This run uses the IHP SG13G2 PDK with a modified .lib file. The gates' delay, capacitance and power values were changed, so the results differ from those of the original IHP SG13G2. The other PDK files (.lef, .gds, wire RC) are unchanged.

`config.mk`:
```
export PLATFORM = ihp-sg13g2
export DESIGN_NAME = mul_seq_ctrl
export DESIGN_NICKNAME = d
export VERILOG_FILES = /design/src/rtl/mul_seq_ctrl.sv
export SDC_FILE = /design/constraint.sdc
export NUM_CORES = 1
export LEC_CHECK = 0
export BUFFER_PORTS_ARGS = -buffer_cell sg13g2_buf_2
export CORE_ASPECT_RATIO = 0.7
export CORE_UTILIZATION = 45
export CTS_CLUSTER_SIZE = 7
export DETAILED_ROUTE_END_ITERATION = 12
export LIB_FILES = /design/modified/sg13g2_stdcell_typ_1p20V_25C.lib
export PLACE_DENSITY_LB_ADDON = 0.05
export SLEW_MARGIN = 20
export SYNTH_ARGS = -nofsm -noshare
export SYNTH_HDL_FRONTEND = slang
export SYNTH_SLANG_ARGS = --single-unit
```
`constraint.sdc`:
```
create_clock -name clk -period 1.85 [get_ports clk]
set_input_delay 0.0925 -clock clk [delete_from_list [all_inputs] [get_ports clk]]
set_output_delay 0.0925 -clock clk [all_outputs]
set_load 0.01 [all_outputs]
```
`src/rtl/mul_seq_ctrl.sv`:
```
// rtl/mul_seq_ctrl.sv - Multicycle RV32M MUL controller driving the shared ALU with shift-and-add steps.
// Multiplier bits are consumed LSB-first; optional early exit once the remaining multiplier is zero.
module mul_seq_ctrl #(
  parameter int EARLY_EXIT = 1,
  parameter int N_ITER     = 32
) (
  input  logic        clk,
  input  logic        reset_n,
  input  logic        start,
  input  logic [31:0] multiplicand,
  input  logic [31:0] multiplier,
  output logic        busy,
  output logic        done,
  output logic [31:0] product,
  output logic [31:0] alu_a,
  output logic [31:0] alu_b,
  output logic [3:0]  alu_op,
  input  logic [31:0] alu_result
);

  typedef enum logic [2:0] {
    S_IDLE  = 3'd0,
    S_CHECK = 3'd1,
    S_ADD   = 3'd2,
    S_SHIFT = 3'd3,
    S_DONE  = 3'd4
  } state_t;

  localparam logic [3:0] OP_ADD = 4'b0000;
  localparam logic [3:0] OP_SHL = 4'b0011;
  localparam logic [5:0] ITER_MAX = 6'(N_ITER);
  localparam bit         EE = (EARLY_EXIT != 0);

  state_t      state;
  logic [31:0] acc;
  logic [31:0] mc;
  logic [31:0] mp;
  logic [5:0]  iter;

  // Outputs are registered alongside the next state, so each takes the value
  // of the state being entered; ALU operands are stable for the whole step.
  always_ff @(posedge clk or negedge reset_n) begin
    if (!reset_n) begin
      state   <= S_IDLE;
      acc     <= 32'h0;
      mc      <= 32'h0;
      mp      <= 32'h0;
      iter    <= 6'd0;
      busy    <= 1'b0;
      done    <= 1'b0;
      product <= 32'h0;
      alu_a   <= 32'h0;
      alu_b   <= 32'h0;
      alu_op  <= OP_ADD;
    end else begin
      case (state)
        S_IDLE: begin
          done <= 1'b0;
          if (start) begin
            acc   <= 32'h0;
            mc    <= multiplicand;
            mp    <= multiplier;
            iter  <= 6'd0;
            busy  <= 1'b1;
            state <= S_CHECK;
          end
        end
        S_CHECK: begin
          if (iter == ITER_MAX || (EE && mp == 32'h0)) begin
            product <= acc;
            busy    <= 1'b0;
            done    <= 1'b1;
            state   <= S_DONE;
          end else if (mp[0]) begin
            alu_a  <= acc;
            alu_b  <= mc;
            alu_op <= OP_ADD;
            state  <= S_ADD;
          end else begin
            alu_a  <= mc;
            alu_b  <= 32'h1;
            alu_op <= OP_SHL;
            state  <= S_SHIFT;
          end
        end
        S_ADD: begin
          acc    <= alu_result;
          alu_a  <= mc;
          alu_b  <= 32'h1;
          alu_op <= OP_SHL;
          state  <= S_SHIFT;
        end
        S_SHIFT: begin
          mc     <= alu_result;
          mp     <= mp >> 1;
          iter   <= iter + 6'd1;
          alu_a  <= 32'h0;
          alu_b  <= 32'h0;
          alu_op <= OP_ADD;
          state  <= S_CHECK;
        end
        S_DONE: begin
          done  <= 1'b0;
          state <= S_IDLE;
        end
        default: begin
          busy   <= 1'b0;
          done   <= 1'b0;
          alu_a  <= 32'h0;
          alu_b  <= 32'h0;
          alu_op <= OP_ADD;
          state  <= S_IDLE;
        end
      endcase
    end
  end

endmodule

```
`ihp-sg13g2_excerpts/config.mk`:
```
# From ihp-sg13g2/config.mk (excerpt)
# A value set with ?= is a default, which the design's own settings replace.
export DONT_USE_CELLS += \
sg13g2_lgcp_1 \
sg13g2_sighold \
sg13g2_slgcp_1 \
sg13g2_dfrbp_2
export CORE_MARGIN ?= 17.5
export PLACE_DENSITY ?= 0.65
export MIN_ROUTING_LAYER    ?= Metal2
export MAX_ROUTING_LAYER    ?= Metal5
```
`ihp-sg13g2_excerpts/tech.lef`:
```
# From ihp-sg13g2/lef/sg13g2_tech.lef (excerpt)
LAYER Metal2
  TYPE ROUTING ;
  DIRECTION VERTICAL ;
  PITCH 0.48 ;
  WIDTH 0.20 ;
END Metal2
LAYER Metal3
  TYPE ROUTING ;
  DIRECTION HORIZONTAL ;
  PITCH 0.42 ;
  WIDTH 0.20 ;
END Metal3
LAYER Metal4
  TYPE ROUTING ;
  DIRECTION VERTICAL ;
  PITCH 0.48 ;
  WIDTH 0.20 ;
END Metal4
LAYER Metal5
  TYPE ROUTING ;
  DIRECTION HORIZONTAL ;
  PITCH 0.42 ;
  WIDTH 0.20 ;
END Metal5
# From ihp-sg13g2/lef/sg13g2_stdcell.lef (excerpt)
SITE CoreSite
  CLASS CORE ;
  SIZE 0.48 BY 3.78 ;
END CoreSite
```
`ihp-sg13g2_excerpts/setRC.tcl`:
```
# From ihp-sg13g2/setRC.tcl (excerpt)
# Resistance in kohm and capacitance in pF, per um of wire. Final timing uses extracted values instead.
set_layer_rc -layer Metal2 -resistance 2.53519E-03 -capacitance 1.69121E-04
set_layer_rc -layer Metal3 -resistance 1.54329E-03 -capacitance 1.82832E-04
set_layer_rc -layer Metal4 -resistance 6.31424E-04 -capacitance 1.66454E-04
set_layer_rc -layer Metal5 -resistance 6.84051E-04 -capacitance 8.57431E-05
set_wire_rc -signal -resistance 2.07259E-03 -capacitance 1.73072E-04
set_wire_rc -clock -resistance 2.48603E-03 -capacitance 1.44812E-04
```
`ihp-sg13g2_excerpts/modified/cells.lib`:
```
/* modified .lib: these are not the original PDK's values */
/* An excerpt, not the whole library; the values are the modified ones that the flow read. It holds,
   for a selection of cell families, the type with the most instances after synthesis of run 1. Some
   cells of the worst setup path after synthesis of run 1 are included. Delay tables are given for
   some arcs of that path, cut to the rows and columns near its slews and loads. Where several
   tables fit an arc's edges, the slowest sets its delay; tables that set no delay on this path are
   left out. Further tables are examples, with their first few index points only. Other cells,
   attributes and tables are omitted. */
/* /design/modified/sg13g2_stdcell_typ_1p20V_25C.lib (modified) */
library (sg13g2_stdcell_typ_1p20V_25C) {
  delay_model : table_lookup;
  capacitive_load_unit (1,pf);
  leakage_power_unit : "1pW";
  time_unit : "1ns";
  voltage_unit : "1V";
  nom_voltage : 1.2;
  power_lut_template (POWER_7x7ds1) {
    variable_1 : input_transition_time;
    variable_2 : total_output_net_capacitance;
  }
  lu_table_template (TIMING_DELAY_7x7ds1) {
    variable_1 : input_net_transition;
    variable_2 : total_output_net_capacitance;
  }
  power_lut_template (passive_POWER_7x1ds1) {
    variable_1 : input_transition_time;
  }
  cell (sg13g2_a22oi_1) {
    area : 10.8486;
    cell_leakage_power : 104.149;
    pin (Y) {
      direction : "output";
      function : "!((A1*A2)+(B1*B2))";
      timing () {
        related_pin : "A2";
        timing_sense : negative_unate;
        timing_type : combinational;
        when : "(A1 * B1)";
        cell_rise (TIMING_DELAY_7x7ds1) {
          index_1 ("0.0186, 0.0966");
          index_2 ("0.001, 0.0234, 0.039");
          values ( \
            "0.0865619, 0.27096, 0.397115", \
            "0.128926, 0.318591, 0.445526" \
          );
        }
      }
      timing () {
        related_pin : "B1";
        timing_sense : negative_unate;
        timing_type : combinational;
        when : "(A1 * !A2)";
        cell_fall (TIMING_DELAY_7x7ds1) {
          index_1 ("0.0186, 0.0966, 0.174");
          index_2 ("0.001, 0.0234");
          values ( \
            "0.0553982, 0.186857", \
            "0.0917542, 0.239383", \
            "0.113857, 0.283912" \
          );
        }
      }
      internal_power () {
        related_pin : "B2";
        rise_power (POWER_7x7ds1) {
          index_1 ("0.0186, 0.0966, 0.174");
          index_2 ("0.001, 0.0234, 0.039");
          values ( \
            "0.00245076, 0.00268218, 0.00267101", \
            "0.00219997, 0.00246803, 0.00252525", \
            "0.0022496, 0.00244965, 0.00244157" \
          );
        }
      }
    }
    pin (A1) {
      direction : "input";
      capacitance : 0.00431402;
      rise_capacitance : 0.00428199;
      fall_capacitance : 0.00434604;
    }
    pin (A2) {
      direction : "input";
      capacitance : 0.00430301;
      rise_capacitance : 0.00437441;
      fall_capacitance : 0.00423162;
    }
    pin (B1) {
      direction : "input";
      capacitance : 0.00422264;
      rise_capacitance : 0.00441332;
      fall_capacitance : 0.00403197;
    }
    pin (B2) {
      direction : "input";
      capacitance : 0.00419139;
      rise_capacitance : 0.00427952;
      fall_capacitance : 0.00410328;
    }
  }
  cell (sg13g2_and2_1) {
    area : 9.072;
    cell_leakage_power : 121.097;
    pin (X) {
      direction : "output";
      function : "(A*B)";
      timing () {
        related_pin : "A";
        timing_sense : positive_unate;
        timing_type : combinational;
        cell_rise (TIMING_DELAY_7x7ds1) {
          index_1 ("0.0186, 0.0966, 0.174");
          index_2 ("0.001, 0.0234, 0.039");
          values ( \
            "0.0616567, 0.125626, 0.16627", \
            "0.0915931, 0.156468, 0.197041", \
            "0.111238, 0.176881, 0.217665" \
          );
        }
      }
    }
    pin (A) {
      direction : "input";
      capacitance : 0.00277139;
      rise_capacitance : 0.00277336;
      fall_capacitance : 0.00276941;
    }
    pin (B) {
      direction : "input";
      capacitance : 0.00276437;
      rise_capacitance : 0.00282256;
      fall_capacitance : 0.00270619;
    }
  }
  cell (sg13g2_buf_8) {
    area : 23.5872;
    cell_leakage_power : 727.325;
    pin (X) {
      direction : "output";
      function : "A";
      timing () {
        related_pin : "A";
        timing_sense : positive_unate;
        timing_type : combinational;
        cell_rise (TIMING_DELAY_7x7ds1) {
          index_1 ("0.0186, 0.0966, 0.174, 0.3294, 0.6408, 1.263");
          index_2 ("0.001, 0.1872");
          values ( \
            "0.0865991, 0.199502", \
            "0.145202, 0.259927", \
            "0.183328, 0.301097", \
            "0.238458, 0.363145", \
            "0.31447, 0.453969", \
            "0.417739, 0.584562" \
          );
        }
      }
    }
    pin (A) {
      direction : "input";
      capacitance : 0.00976499;
      rise_capacitance : 0.00992809;
      fall_capacitance : 0.0096019;
    }
  }
  cell (sg13g2_dfrbpq_1) {
    area : 48.9888;
    cell_leakage_power : 694.302;
    pin (Q) {
      direction : "output";
      function : "IQ";
      timing () {
        related_pin : "CLK";
        timing_sense : non_unate;
        timing_type : rising_edge;
        cell_rise (TIMING_DELAY_7x7ds1) {
          index_1 ("0.0186, 0.0966");
          index_2 ("0.001, 0.0234");
          values ( \
            "0.156312, 0.221556", \
            "0.193883, 0.259702" \
          );
        }
      }
    }
    pin (CLK) {
      direction : "input";
      capacitance : 0.00373907;
      rise_capacitance : 0.00400862;
      fall_capacitance : 0.00342459;
      internal_power () {
        rise_power (passive_POWER_7x1ds1) {
          index_1 ("0.0186, 0.0966");
          values ( \
            "0.0140294, 0.0135388" \
          );
        }
      }
    }
    pin (D) {
      direction : "input";
      capacitance : 0.00191649;
      rise_capacitance : 0.00190287;
      fall_capacitance : 0.00193012;
    }
    pin (RESET_B) {
      direction : "input";
      capacitance : 0.00686699;
      rise_capacitance : 0.0068804;
      fall_capacitance : 0.00685581;
    }
    ff (IQ,IQN) {
      clear : "RESET_B'";
      clocked_on : "CLK";
      next_state : "D";
    }
  }
  cell (sg13g2_inv_1) {
    area : 5.4432;
    cell_leakage_power : 52.2927;
    pin (Y) {
      direction : "output";
      function : "!(A)";
      timing () {
        related_pin : "A";
        timing_sense : negative_unate;
        timing_type : combinational;
        cell_fall (TIMING_DELAY_7x7ds1) {
          index_1 ("0.0186, 0.0966");
          index_2 ("0.001, 0.0234");
          values ( \
            "0.0244571, 0.0887423", \
            "0.0488116, 0.144955" \
          );
        }
      }
    }
    pin (A) {
      direction : "input";
      capacitance : 0.00321154;
      rise_capacitance : 0.0032695;
      fall_capacitance : 0.0031536;
    }
  }
  cell (sg13g2_mux2_1) {
    area : 18.144;
    cell_leakage_power : 325.167;
    pin (X) {
      direction : "output";
      function : "(!S*A0)+(S*A1)";
      timing () {
        related_pin : "A0";
        timing_sense : positive_unate;
        timing_type : combinational;
        cell_rise (TIMING_DELAY_7x7ds1) {
          index_1 ("0.0186, 0.0966, 0.174");
          index_2 ("0.001, 0.0234, 0.039");
          values ( \
            "0.099536, 0.188509, 0.244435", \
            "0.144279, 0.233672, 0.289719", \
            "0.174726, 0.265244, 0.321472" \
          );
        }
      }
    }
    pin (A0) {
      direction : "input";
      capacitance : 0.00350349;
      rise_capacitance : 0.00355699;
      fall_capacitance : 0.00344998;
    }
    pin (A1) {
      direction : "input";
      capacitance : 0.00363461;
      rise_capacitance : 0.00368789;
      fall_capacitance : 0.00358132;
    }
    pin (S) {
      direction : "input";
      capacitance : 0.00636339;
      rise_capacitance : 0.0064217;
      fall_capacitance : 0.00630508;
    }
  }
  cell (sg13g2_nand2_1) {
    area : 7.2576;
    cell_leakage_power : 60.9342;
    pin (Y) {
      direction : "output";
      function : "!(A*B)";
      timing () {
        related_pin : "A";
        timing_sense : negative_unate;
        timing_type : combinational;
        cell_rise (TIMING_DELAY_7x7ds1) {
          index_1 ("0.0186, 0.0966");
          index_2 ("0.001, 0.0234");
          values ( \
            "0.0258985, 0.0990207", \
            "0.0498244, 0.147645" \
          );
        }
      }
    }
    pin (A) {
      direction : "input";
      capacitance : 0.00317452;
      rise_capacitance : 0.0032204;
      fall_capacitance : 0.00312864;
    }
    pin (B) {
      direction : "input";
      capacitance : 0.00327593;
      rise_capacitance : 0.00340563;
      fall_capacitance : 0.00314622;
    }
  }
  cell (sg13g2_nor2_1) {
    area : 7.2576;
    cell_leakage_power : 104.484;
    pin (Y) {
      direction : "output";
      function : "!(A+B)";
      internal_power () {
        related_pin : "B";
        rise_power (POWER_7x7ds1) {
          index_1 ("0.0186, 0.0966");
          index_2 ("0.001, 0.0234, 0.039");
          values ( \
            "0.00264085, 0.00313479, 0.00313775", \
            "0.00254223, 0.00283533, 0.00287733" \
          );
        }
      }
    }
    pin (A) {
      direction : "input";
      capacitance : 0.00456102;
      rise_capacitance : 0.00451827;
      fall_capacitance : 0.00460377;
    }
    pin (B) {
      direction : "input";
      capacitance : 0.00437859;
      rise_capacitance : 0.00448915;
      fall_capacitance : 0.00426801;
    }
  }
  cell (sg13g2_nor4_2) {
    area : 21.7728;
    pin (Y) {
      direction : "output";
      function : "!(A+B+C+D)";
      timing () {
        related_pin : "C";
        timing_sense : negative_unate;
        timing_type : combinational;
        cell_rise (TIMING_DELAY_7x7ds1) {
          index_1 ("0.0186, 0.0966");
          index_2 ("0.001, 0.0468, 0.078");
          values ( \
            "0.151873, 0.6084, 0.914574", \
            "0.191174, 0.651764, 0.958864" \
          );
        }
      }
    }
    pin (A) {
      direction : "input";
      capacitance : 0.00863832;
      rise_capacitance : 0.00853852;
      fall_capacitance : 0.0087381;
    }
    pin (B) {
      direction : "input";
      capacitance : 0.00857574;
      rise_capacitance : 0.00854971;
      fall_capacitance : 0.00860175;
    }
    pin (C) {
      direction : "input";
      capacitance : 0.00850809;
      rise_capacitance : 0.00855022;
      fall_capacitance : 0.00846596;
    }
    pin (D) {
      direction : "input";
      capacitance : 0.00830096;
      rise_capacitance : 0.00857802;
      fall_capacitance : 0.00802389;
    }
  }
  cell (sg13g2_o21ai_1) {
    area : 9.072;
    cell_leakage_power : 141.837;
    pin (Y) {
      direction : "output";
      function : "!((A1+A2)*B1)";
      timing () {
        related_pin : "A1";
        timing_sense : negative_unate;
        timing_type : combinational;
        cell_rise (TIMING_DELAY_7x7ds1) {
          index_1 ("0.0186, 0.0966");
          index_2 ("0.001, 0.0234, 0.039");
          values ( \
            "0.0655047, 0.219154, 0.324364", \
            "0.0934413, 0.250911, 0.356399" \
          );
        }
      }
    }
    pin (A1) {
      direction : "input";
      capacitance : 0.00377614;
      rise_capacitance : 0.00387988;
      fall_capacitance : 0.00367239;
    }
    pin (A2) {
      direction : "input";
      capacitance : 0.00374147;
      rise_capacitance : 0.00395084;
      fall_capacitance : 0.0035321;
    }
    pin (B1) {
      direction : "input";
      capacitance : 0.00359479;
      rise_capacitance : 0.00369557;
      fall_capacitance : 0.003494;
    }
  }
  cell (sg13g2_or2_1) {
    area : 9.072;
    cell_leakage_power : 119.491;
    pin (X) {
      direction : "output";
      function : "(A+B)";
      timing () {
        related_pin : "A";
        timing_sense : positive_unate;
        timing_type : combinational;
        cell_rise (TIMING_DELAY_7x7ds1) {
          index_1 ("0.0186, 0.0966, 0.174");
          index_2 ("0.001, 0.0234");
          values ( \
            "0.0772224, 0.167607", \
            "0.128137, 0.219238", \
            "0.160971, 0.253264" \
          );
        }
      }
    }
    pin (A) {
      direction : "input";
      capacitance : 0.00264156;
      rise_capacitance : 0.00263145;
      fall_capacitance : 0.00265166;
    }
    pin (B) {
      direction : "input";
      capacitance : 0.00245792;
      rise_capacitance : 0.00251339;
      fall_capacitance : 0.00240244;
    }
  }
  cell (sg13g2_tielo) {
    area : 7.2576;
    cell_leakage_power : 56.1126;
    pin (L_LO) {
      direction : "output";
      function : "0";
    }
  }
  cell (sg13g2_xor2_1) {
    area : 14.5152;
    cell_leakage_power : 121.979;
    pin (X) {
      direction : "output";
      function : "(A^B)";
      timing () {
        related_pin : "A";
        timing_sense : non_unate;
        timing_type : combinational;
        cell_rise (TIMING_DELAY_7x7ds1) {
          index_1 ("0.0186, 0.0966, 0.174");
          index_2 ("0.001, 0.0234");
          values ( \
            "0.0892638, 0.289814", \
            "0.132756, 0.340126", \
            "0.159372, 0.382478" \
          );
        }
      }
    }
    pin (A) {
      direction : "input";
      capacitance : 0.00666451;
      rise_capacitance : 0.00674383;
      fall_capacitance : 0.00658518;
    }
    pin (B) {
      direction : "input";
      capacitance : 0.00595731;
      rise_capacitance : 0.00605145;
      fall_capacitance : 0.00586316;
    }
  }
}
```
(results with the modified .lib)
## The excerpt's cells in the synthesized netlist of run 1

Instances and area:

| cell type | count | area of all instances (um2) |
|---|---|---|
| nor2_1 | 217 | 1,574.9 |
| dfrbpq_1 | 204 | 9,993.7 |
| a22oi_1 | 99 | 1,074.0 |
| inv_1 | 71 | 386.5 |
| o21ai_1 | 46 | 417.3 |
| nand2_1 | 41 | 297.6 |
| mux2_1 | 34 | 616.9 |
| buf_8 | 27 | 636.9 |
| nor4_2 | 8 | 174.2 |
| and2_1 | 4 | 36.3 |
| or2_1 | 3 | 27.2 |
| xor2_1 | 1 | 14.5 |
| tielo | 1 | 7.3 |
| other types (17) | 134 | 1,382.6 |
| total | 890 | 16,639.7 |

## Worst setup path after synthesis of run 1, arc by arc

No wires, ideal clock.

| start of the path | value |
|---|---|
| kind | register -> register |
| clock arrival at the launching flip-flop | 0.0000 ns |

Arc by arc:

| cell type | arc | transitions | input slew (ns) | fanout | load (pF) | arc delay (ns) | arrival at the output (ns) |
|---|---|---|---|---|---|---|---|
| dfrbpq_1 | CLK -> Q | rise -> rise | 0.0000 | 1 | 0.0099 | 0.1733 | 0.1733 |
| buf_8 | A -> X | rise -> rise | 0.0514 | 7 | 0.0296 | 0.1288 | 0.3021 |
| inv_1 | A -> Y | rise -> fall | 0.0459 | 3 | 0.0171 | 0.0873 | 0.3894 |
| nor4_2 | C -> Y | fall -> rise | 0.0762 | 6 | 0.0414 | 0.5866 | 0.9759 |
| buf_8 | A -> X | rise -> rise | 0.6662 | 10 | 0.0441 | 0.3512 | 1.3272 |
| a22oi_1 | B1 -> Y | rise -> fall | 0.0931 | 1 | 0.0042 | 0.1113 | 1.4385 |
| a22oi_1 | A2 -> Y | fall -> rise | 0.0816 | 1 | 0.0019 | 0.1284 | 1.5669 |

| end of the path | value |
|---|---|
| data arrival time | 1.5669 ns |
| data required time | 1.7102 ns |
| setup slack | 0.1434 ns |

(results with the modified .lib)
==> impl_metrics.csv, run 1 <==
group,metric,value,unit
clock_network,path_clk_slew,0.04,ns
logic_synthesis,synth_top_area_cell,"dfrbpq_1",
clock_network,cts_tree,"done",
power_and_ir_drop,powerDensity,985,nW/um2
worst_hold_path,hold_depth,3,
place,portBuffers,198,
die,num_rows,42,
drt,route.vias.total,7778,
drt,via_per_inst,5.71,
global_routing,grt_pass1_wl,60.1,mm
sta,fin_ws,-0.102,ns
sta,fin_skew,0.0150,ns
drt,routed_wl,39.3,mm
worst_hold_path,worstHoldStart,"multiplier[1]",
sta,maxSlewHeadroom,80.9,%
setup_path,path_cells,"nor4_2 -> nand4_1 -> o21ai_1 -> buf_1 -> nand2_2 -> buf_8 -> buf_2 -> mux2_1",
sta,drv_fanout,0,
layout,regArea,10000,um2
setup_path,endpoint_kind,"flop",
layout,nets,1459,
drt,wl_per_cell,28.8,um
sta,hold_violations,0,
power_and_ir_drop,swShare,27.1,%
logic_synthesis,synthTopCellsByArea,"dfrbpq_1 (60%), nor2_1 (9.5%), a22oi_1 (6.5%)",
sta,setup-violations-final,85,
place,hpwl,29.5,mm
job,maxCapViolCount,0,
setup_path,critical_path_class,"reg -> reg",
setup_path,slowest_delay,0.28,ns
die,die-area,51900,um2
status,outcome,"finished with violations",
setup_path,crit_fanout,5,
layout,drive_gt1_share,27.3,%
worst_hold_path,min_path_type,"in -> reg",
sta,rsz0062_at_grt,"yes",
setup_path,ff2ff_setup_slack,-0.10,ns
layout,antenna_cells,0,
die,nWellTaps,0,
sta,finalCriticalPeriod,1.95,ns
status,violations,"setup timing",
power_and_ir_drop,power_frac_comb,29.7,%
power_and_ir_drop,ir_worst_vdd,23.0,mV
setup_path,rr_startpoint,"mp[24]$_DFFE_PN0P_",
setup_path,cp-start-kind,"flop",
layout,finalCoreUtilization,63.9,%
layout,design_area,23300,um2
setup_path,slowest_stage,"nor4_2",
power_and_ir_drop,internal_power,16.7,mW
global_routing,grt_overflow,0,
place,place_congestion,0.535,
setup_path,reg2reg_depth,8,
sta,fmax,0.512,GHz
place,dpl_cell_area,19500,um2
logic_synthesis,synth-seq-cells,204,
die,die_width,265,um
setup_path,worstReg2RegEnd,"product[7]$_DFFE_PN0P_",
drt,drt_iter0_markers,295,
logic_synthesis,yosysUniqueCellTypes,30,
clock_network,cts-htree-levels,3,
layout,area_growth,39.8,%
sta,post-route-period-util,106,%
global_routing,grt_max_degree,9,
clock_network,insertion_delay,0.52,ns
sta,worstMarginPinSlew,0.479,ns
global_routing,grt_antenna_before_repair,0,
die,start_util,45.7,%
power_and_ir_drop,clockPowerShare,18.3,%
setup_path,cp_data_required_time,2.24,ns
logic_synthesis,ys_warn_count,1,
layout,multi_input_area,5150,um2
worst_hold_path,holdPathEnd,"mp[1]$_DFFE_PN0P_",
die,die_height,196,um
drt,dr.pass1.iters,4,
drt,ant_nets,0,
die,core,36400,um2
die,ios,201,
clock_network,cts_buffer_depth,3,
setup_path,cp.arrival,2.34,ns
logic_synthesis,synth_area,16600,um2
drt,remaining_drc_errors,0,
clock_network,cts.sink_count,204,
layout,fillers,1810,
logic_synthesis,netlist.area_leader.share,60.1,%
logic_synthesis,syn_avg_cell_area,18.7,um2
sta,slew_violations,0,
power_and_ir_drop,leakagePower,1060,nW
global_routing,grt_usage,9.90,%
clock_network,cts_root_buf,"buf_8",
power_and_ir_drop,power_switching,6.21,mW
sta,final.setup.tns,-4.47,ns
power_and_ir_drop,p_seq_share,51.9,%
global_routing,grt_pass1_vias,8431,
clock_network,cts_made_buffers,39,
logic_synthesis,ys_seq_area_share,60.1,%
logic_synthesis,synth_cells,890,
-- Yosys cell counts (all sizes together) --
cell type    n
a21o         1
a21oi        7
a22oi       99
and2         4
buf         68
dfrbpq     204
inv         71
mux2        34
nand2       42
nand2b       3
nand3        4
nand3b       2
nand4        4
nor2       220
nor2b        4
nor3        61
nor4        11
o21ai       46
or2          3
tielo        1
xor2         1
-- per-layer routing --
layer	track usage (%)	wire length, um	vias up
Metal1	-	-	4109
Metal2	23.1	20400	3557
Metal3	16.9	18100	112
Metal4	0.148	741	0
Metal5	0	0	-
-- placed cells by master, fill, tap and decap left out, types with 6 or more instances in the layout --
cell type / netlist / routed
buf_2: 10 / 230
nor2_1: 217 / 217
dfrbpq_1: 204 / 201
buf_1: 19 / 100
a22oi_1: 99 / 99
dlygate4sd3_1: 0 / 91
inv_1: 71 / 71
nor3_1: 61 / 61
buf_8: 27 / 55
o21ai_1: 46 / 46
buf_16: 3 / 39
nand2_1: 41 / 38
mux2_1: 34 / 34
buf_4: 9 / 24
nor4_2: 8 / 9
a21oi_1: 6 / 6
-- flip-flops by register name, summed over array words and instances, names as in the netlist --
| signal | count |
|---|---|
| product | 32 |
| iter | 6 |
| alu_a | 32 |
| acc | 32 |
| mp | 32 |
| mc | 32 |
| state | 3 |
| done | 1 |
| alu_b | 32 |
| alu_op | 1 |
| busy | 1 |
-- metrics by stage --
step / std cells / worst slack, ns / power [mW] / hold WS, ns
floorplan: 891 / 0.143 / 15.8 / 0.190
global placement: 1216 / -0.230 / 18.3 / 0.306
detailed placement: 1217 / -0.285 / 18.3 / 0.307
CTS: 1357 / -0.177 / 22.9 / 0.00110
global route: 1362 / -0.326 / 24.0 / 0.0190
finish: 1362 / -0.102 / 22.9 / 0.0126
-- cell families (layout without fill, tap and decap cells) --
kind of cell / Yosys count / in the layout / synth area share (%)
AOI/OAI and AO/OA: 153 / 153 / 9.45
xor gates and xnor gates: 1 / 1 / 0.0872
buffers and inverters: 139 / 610 / 9.13
DFF: 204 / 204 / 60.1
muxes: 34 / 34 / 3.71
other: 1 / 2 / 0.0436
and+or+nand+nor: 358 / 358 / 17.5
-- critical path: cells and delay by family (launching register included) --
kind            cells  cell delay, ns
simple gates        3            0.64
buf+inv             3            0.54
compound gates      1            0.25
flops               1            0.20
mux                 1            0.19
-- worst max path at each step --
| stage | start | depth (start not counted) | to |
|---|---|---|---|
| floorplan | state[0]$_DFFE_PN0P_ | 6 | alu_a[14]$_DFFE_PN0P_ |
| global placement | mp[16]$_DFFE_PN0P_ | 7 | alu_op[0]$_DFFE_PN0P_ |
| detailed placement | mp[16]$_DFFE_PN0P_ | 7 | alu_a[11]$_DFFE_PN0P_ |
| CTS | mp[15]$_DFFE_PN0P_ | 8 | product[24]$_DFFE_PN0P_ |
| global route | mp[14]$_DFFE_PN0P_ | 7 | alu_a[17]$_DFFE_PN0P_ |
| finish | mp[24]$_DFFE_PN0P_ | 8 | product[7]$_DFFE_PN0P_ |
-- area by class of cell --
| class | count | area share, % |
|---|---|---|
| flip-flops and latches | 204 | 43.0 |
| repair buffers | 496 | 25.7 |
| tie cells | 2 | 0.0624 |
| multi-input cells | 546 | 22.1 |
| clock buffers | 43 | 7.41 |
| inverters | 71 | 1.66 |
-- timing repair --
item,CTS,global route
pin swaps,5,7
hold buffers,89,2
setup buffers,8,4
endpoints found under the setup margin,97,141
endpoints found under the hold margin,89,2
resized for setup,32,22
-- power by group through the flow --
stage / Combinational (mW) / Sequential [mW] / Clock, mW
6_report: 6.81 / 11.9 / 4.20
4_1_cts: 6.78 / 11.9 / 4.24
3_3_place_gp: 6.27 / 12.0 / 0
2_1_floorplan: 3.88 / 12.0 / 0
5_1_grt: 7.49 / 12.1 / 4.40
3_5_place_dp: 6.31 / 12.0 / 0
Power figures use the tool's default switching activity.
==> run 2, diff against run 1 <==
SETUP_SLACK_MARGIN = 0.15   (was not set)
(results with the modified .lib)
==> impl_metrics.csv, run 2 (synthesis gave the netlist of run 1 again) <==
group,metric,value,unit
worst_hold_path,holdPathEnd,"mp[30]$_DFFE_PN0P_",
global_routing,use_metal4,0.156,%
status,violations,"setup timing",
global_routing,grt_pass1_wl,60.4,mm
clock_network,cts-htree-levels,3,
global_routing,grt_pass1_vias,8469,
worst_hold_path,min_path_type,"in -> reg",
global_routing,grt_usage,9.94,%
drt,wl_per_cell,29.5,um
setup_path,ff2ff_setup_slack,-0.20,ns
power_and_ir_drop,p_seq_share,52.0,%
drt,drt_iter0_markers,342,
setup_path,endpoint_kind,"flop",
clock_network,cts_tree,"done",
clock_network,path_clk_slew,0.04,ns
power_and_ir_drop,swShare,27.3,%
power_and_ir_drop,powerDensity,983,nW/um2
clock_network,cts_made_buffers,39,
setup_path,worstReg2RegEnd,"alu_a[30]$_DFFE_PN0P_",
power_and_ir_drop,power_switching,6.27,mW
worst_hold_path,hold_depth,3,
layout,area_growth,40.7,%
global_routing,grt_max_degree,9,
place,hpwl,29.5,mm
power_and_ir_drop,leakagePower,1060,nW
sta,slew_violations,0,
layout,antenna_cells,0,
sta,finalCriticalPeriod,2.05,ns
power_and_ir_drop,ir_worst_vdd,30.2,mV
setup_path,rr_startpoint,"mp[6]$_DFFE_PN0P_",
sta,fin_ws,-0.195,ns
sta,fin_skew,0.0141,ns
global_routing,grt_overflow,0,
sta,rsz0062_at_grt,"yes",
die,die_height,196,um
drt,dr.pass1.iters,4,
setup_path,cp-start-kind,"flop",
sta,maxSlewHeadroom,81.7,%
place,portBuffers,198,
drt,route.vias.total,7766,
die,die_width,265,um
layout,final_common_cell,"buf_2",
sta,hold_violations,0,
setup_path,reg2reg_depth,8,
clock_network,cts_root_buf,"buf_8",
clock_network,cts_buffer_depth,3,
drt,ant_nets,0,
die,die-area,51900,um2
global_routing,grt_most_used_layer,"Metal2",
die,core,36400,um2
sta,drv_fanout,0,
sta,setup-violations-final,95,
clock_network,cts.sink_count,204,
setup_path,critical_path_class,"reg -> reg",
place,dpl_cell_area,19300,um2
setup_path,crit_fanout,6,
layout,drive_gt1_share,28.1,%
global_routing,grt.metal3_usage,17.3,%
drt,routed_wl,39.8,mm
sta,post-route-period-util,111,%
global_routing,grt.metal2_usage,22.8,%
sta,fmax,0.489,GHz
power_and_ir_drop,internal_power,16.7,mW
drt,via_per_inst,5.76,
status,outcome,"finished with violations",
sta,worstMarginPinSlew,0.459,ns
setup_path,cp_data_required_time,2.22,ns
power_and_ir_drop,clockPowerShare,18.3,%
clock_network,insertion_delay,0.51,ns
power_and_ir_drop,total_power,23.0,mW
worst_hold_path,worstHoldStart,"multiplier[30]",
die,nWellTaps,0,
die,start_util,45.7,%
layout,final_cell_mix,"buf_2 (232), nor2_1 (212), dfrbpq_1 (199)",
layout,fillers,1757,
setup_path,cp.arrival,2.41,ns
power_and_ir_drop,power_frac_comb,29.6,%
job,maxCapViolCount,0,
global_routing,grt_antenna_before_repair,0,
die,ios,201,
layout,nets,1445,
drt,remaining_drc_errors,0,
place,place_congestion,0.528,
die,num_rows,42,
layout,design_area,23400,um2
[run 2: changes by cell type in the layout (fill, tap and decap cells not counted), sizes merged]
| cell | delta |
|---|---|
| buf | -16 |
| dlygate4sd3 | +2 |
[run 2: worst max path at each step]
| stage | from | end | slack [ns] |
|---|---|---|---|
| floorplan | mp[7]$_DFFE_PN0P_ | alu_a[0]$_DFFE_PN0P_ | 0.15 |
| global placement | mp[16]$_DFFE_PN0P_ | alu_a[4]$_DFFE_PN0P_ | -0.27 |
| detailed placement | mp[28]$_DFFE_PN0P_ | alu_a[3]$_DFFE_PN0P_ | -0.29 |
| CTS | mp[4]$_DFFE_PN0P_ | alu_a[26]$_DFFE_PN0P_ | -0.15 |
| global route | mp[6]$_DFFE_PN0P_ | alu_a[30]$_DFFE_PN0P_ | -0.33 |
| finish | mp[6]$_DFFE_PN0P_ | alu_a[30]$_DFFE_PN0P_ | -0.20 |
[run 2: repair_timing]
action / 4_1_cts / 5_1_grt
hold buffers: 92 / 1
pin swaps: 8 / 6
resized for setup: 61 / 26
setup buffers: 9 / 3
setup endpoints to repair: 189 / 169
endpoints found under the hold margin: 92 / 1
[run 2: cell type report]
class | instances | area [um2] | share of cell area (%)
multi-input cells | 546 | 5200 | 22.2
clock buffers | 43 | 1720 | 7.36
flip-flops and latches | 204 | 10000 | 42.7
tie cells | 2 | 14.5 | 0.0620
inverters | 71 | 392 | 1.67
repair buffers | 482 | 6080 | 26.0
[run 2: through the flow]
step | hold WS [ns] | instances | utilization (%) | setup WS [ns] | TNS, ns
after floorplan | 0.190 | 891 | - | 0.153 | 0
after global placement | 0.305 | 1200 | 52.9 | -0.272 | -12.53
after detailed placement | 0.308 | 1200 | 52.9 | -0.291 | -15.53
after CTS | 0.000769 | 1344 | 63.7 | -0.153 | -8.91
after global routing | 0.00698 | 1348 | 64.3 | -0.329 | -25.35
final | 0.00622 | 1348 | 64.3 | -0.195 | -11.89
[run 2: power by group through the flow]
stage	clock network, mW	registers [mW]	logic [mW]
after CTS	4.24	12.0	6.74
after floorplan	0	12.0	3.88
final	4.22	12.0	6.81
after detailed placement	0	12.0	6.08
after global routing	4.42	12.1	7.47
after global placement	0	12.0	6.03
[run 2: metal layers]
layer,wire length (um),up-vias
Metal4,511,0
Metal2,20500,3606
Metal3,18800,82
Metal5,0,-
Metal1,-,4078
[run 2: worst max-delay path, stage by stage (launching register included)]
cell and delay (ns):
dfrbpq_2 0.19, nor4_2 0.30, nand4_1 0.25, o21ai_1 0.31
a21oi_2 0.22, buf_2 0.22, buf_8 0.16, buf_8 0.14
a22oi_1 0.11
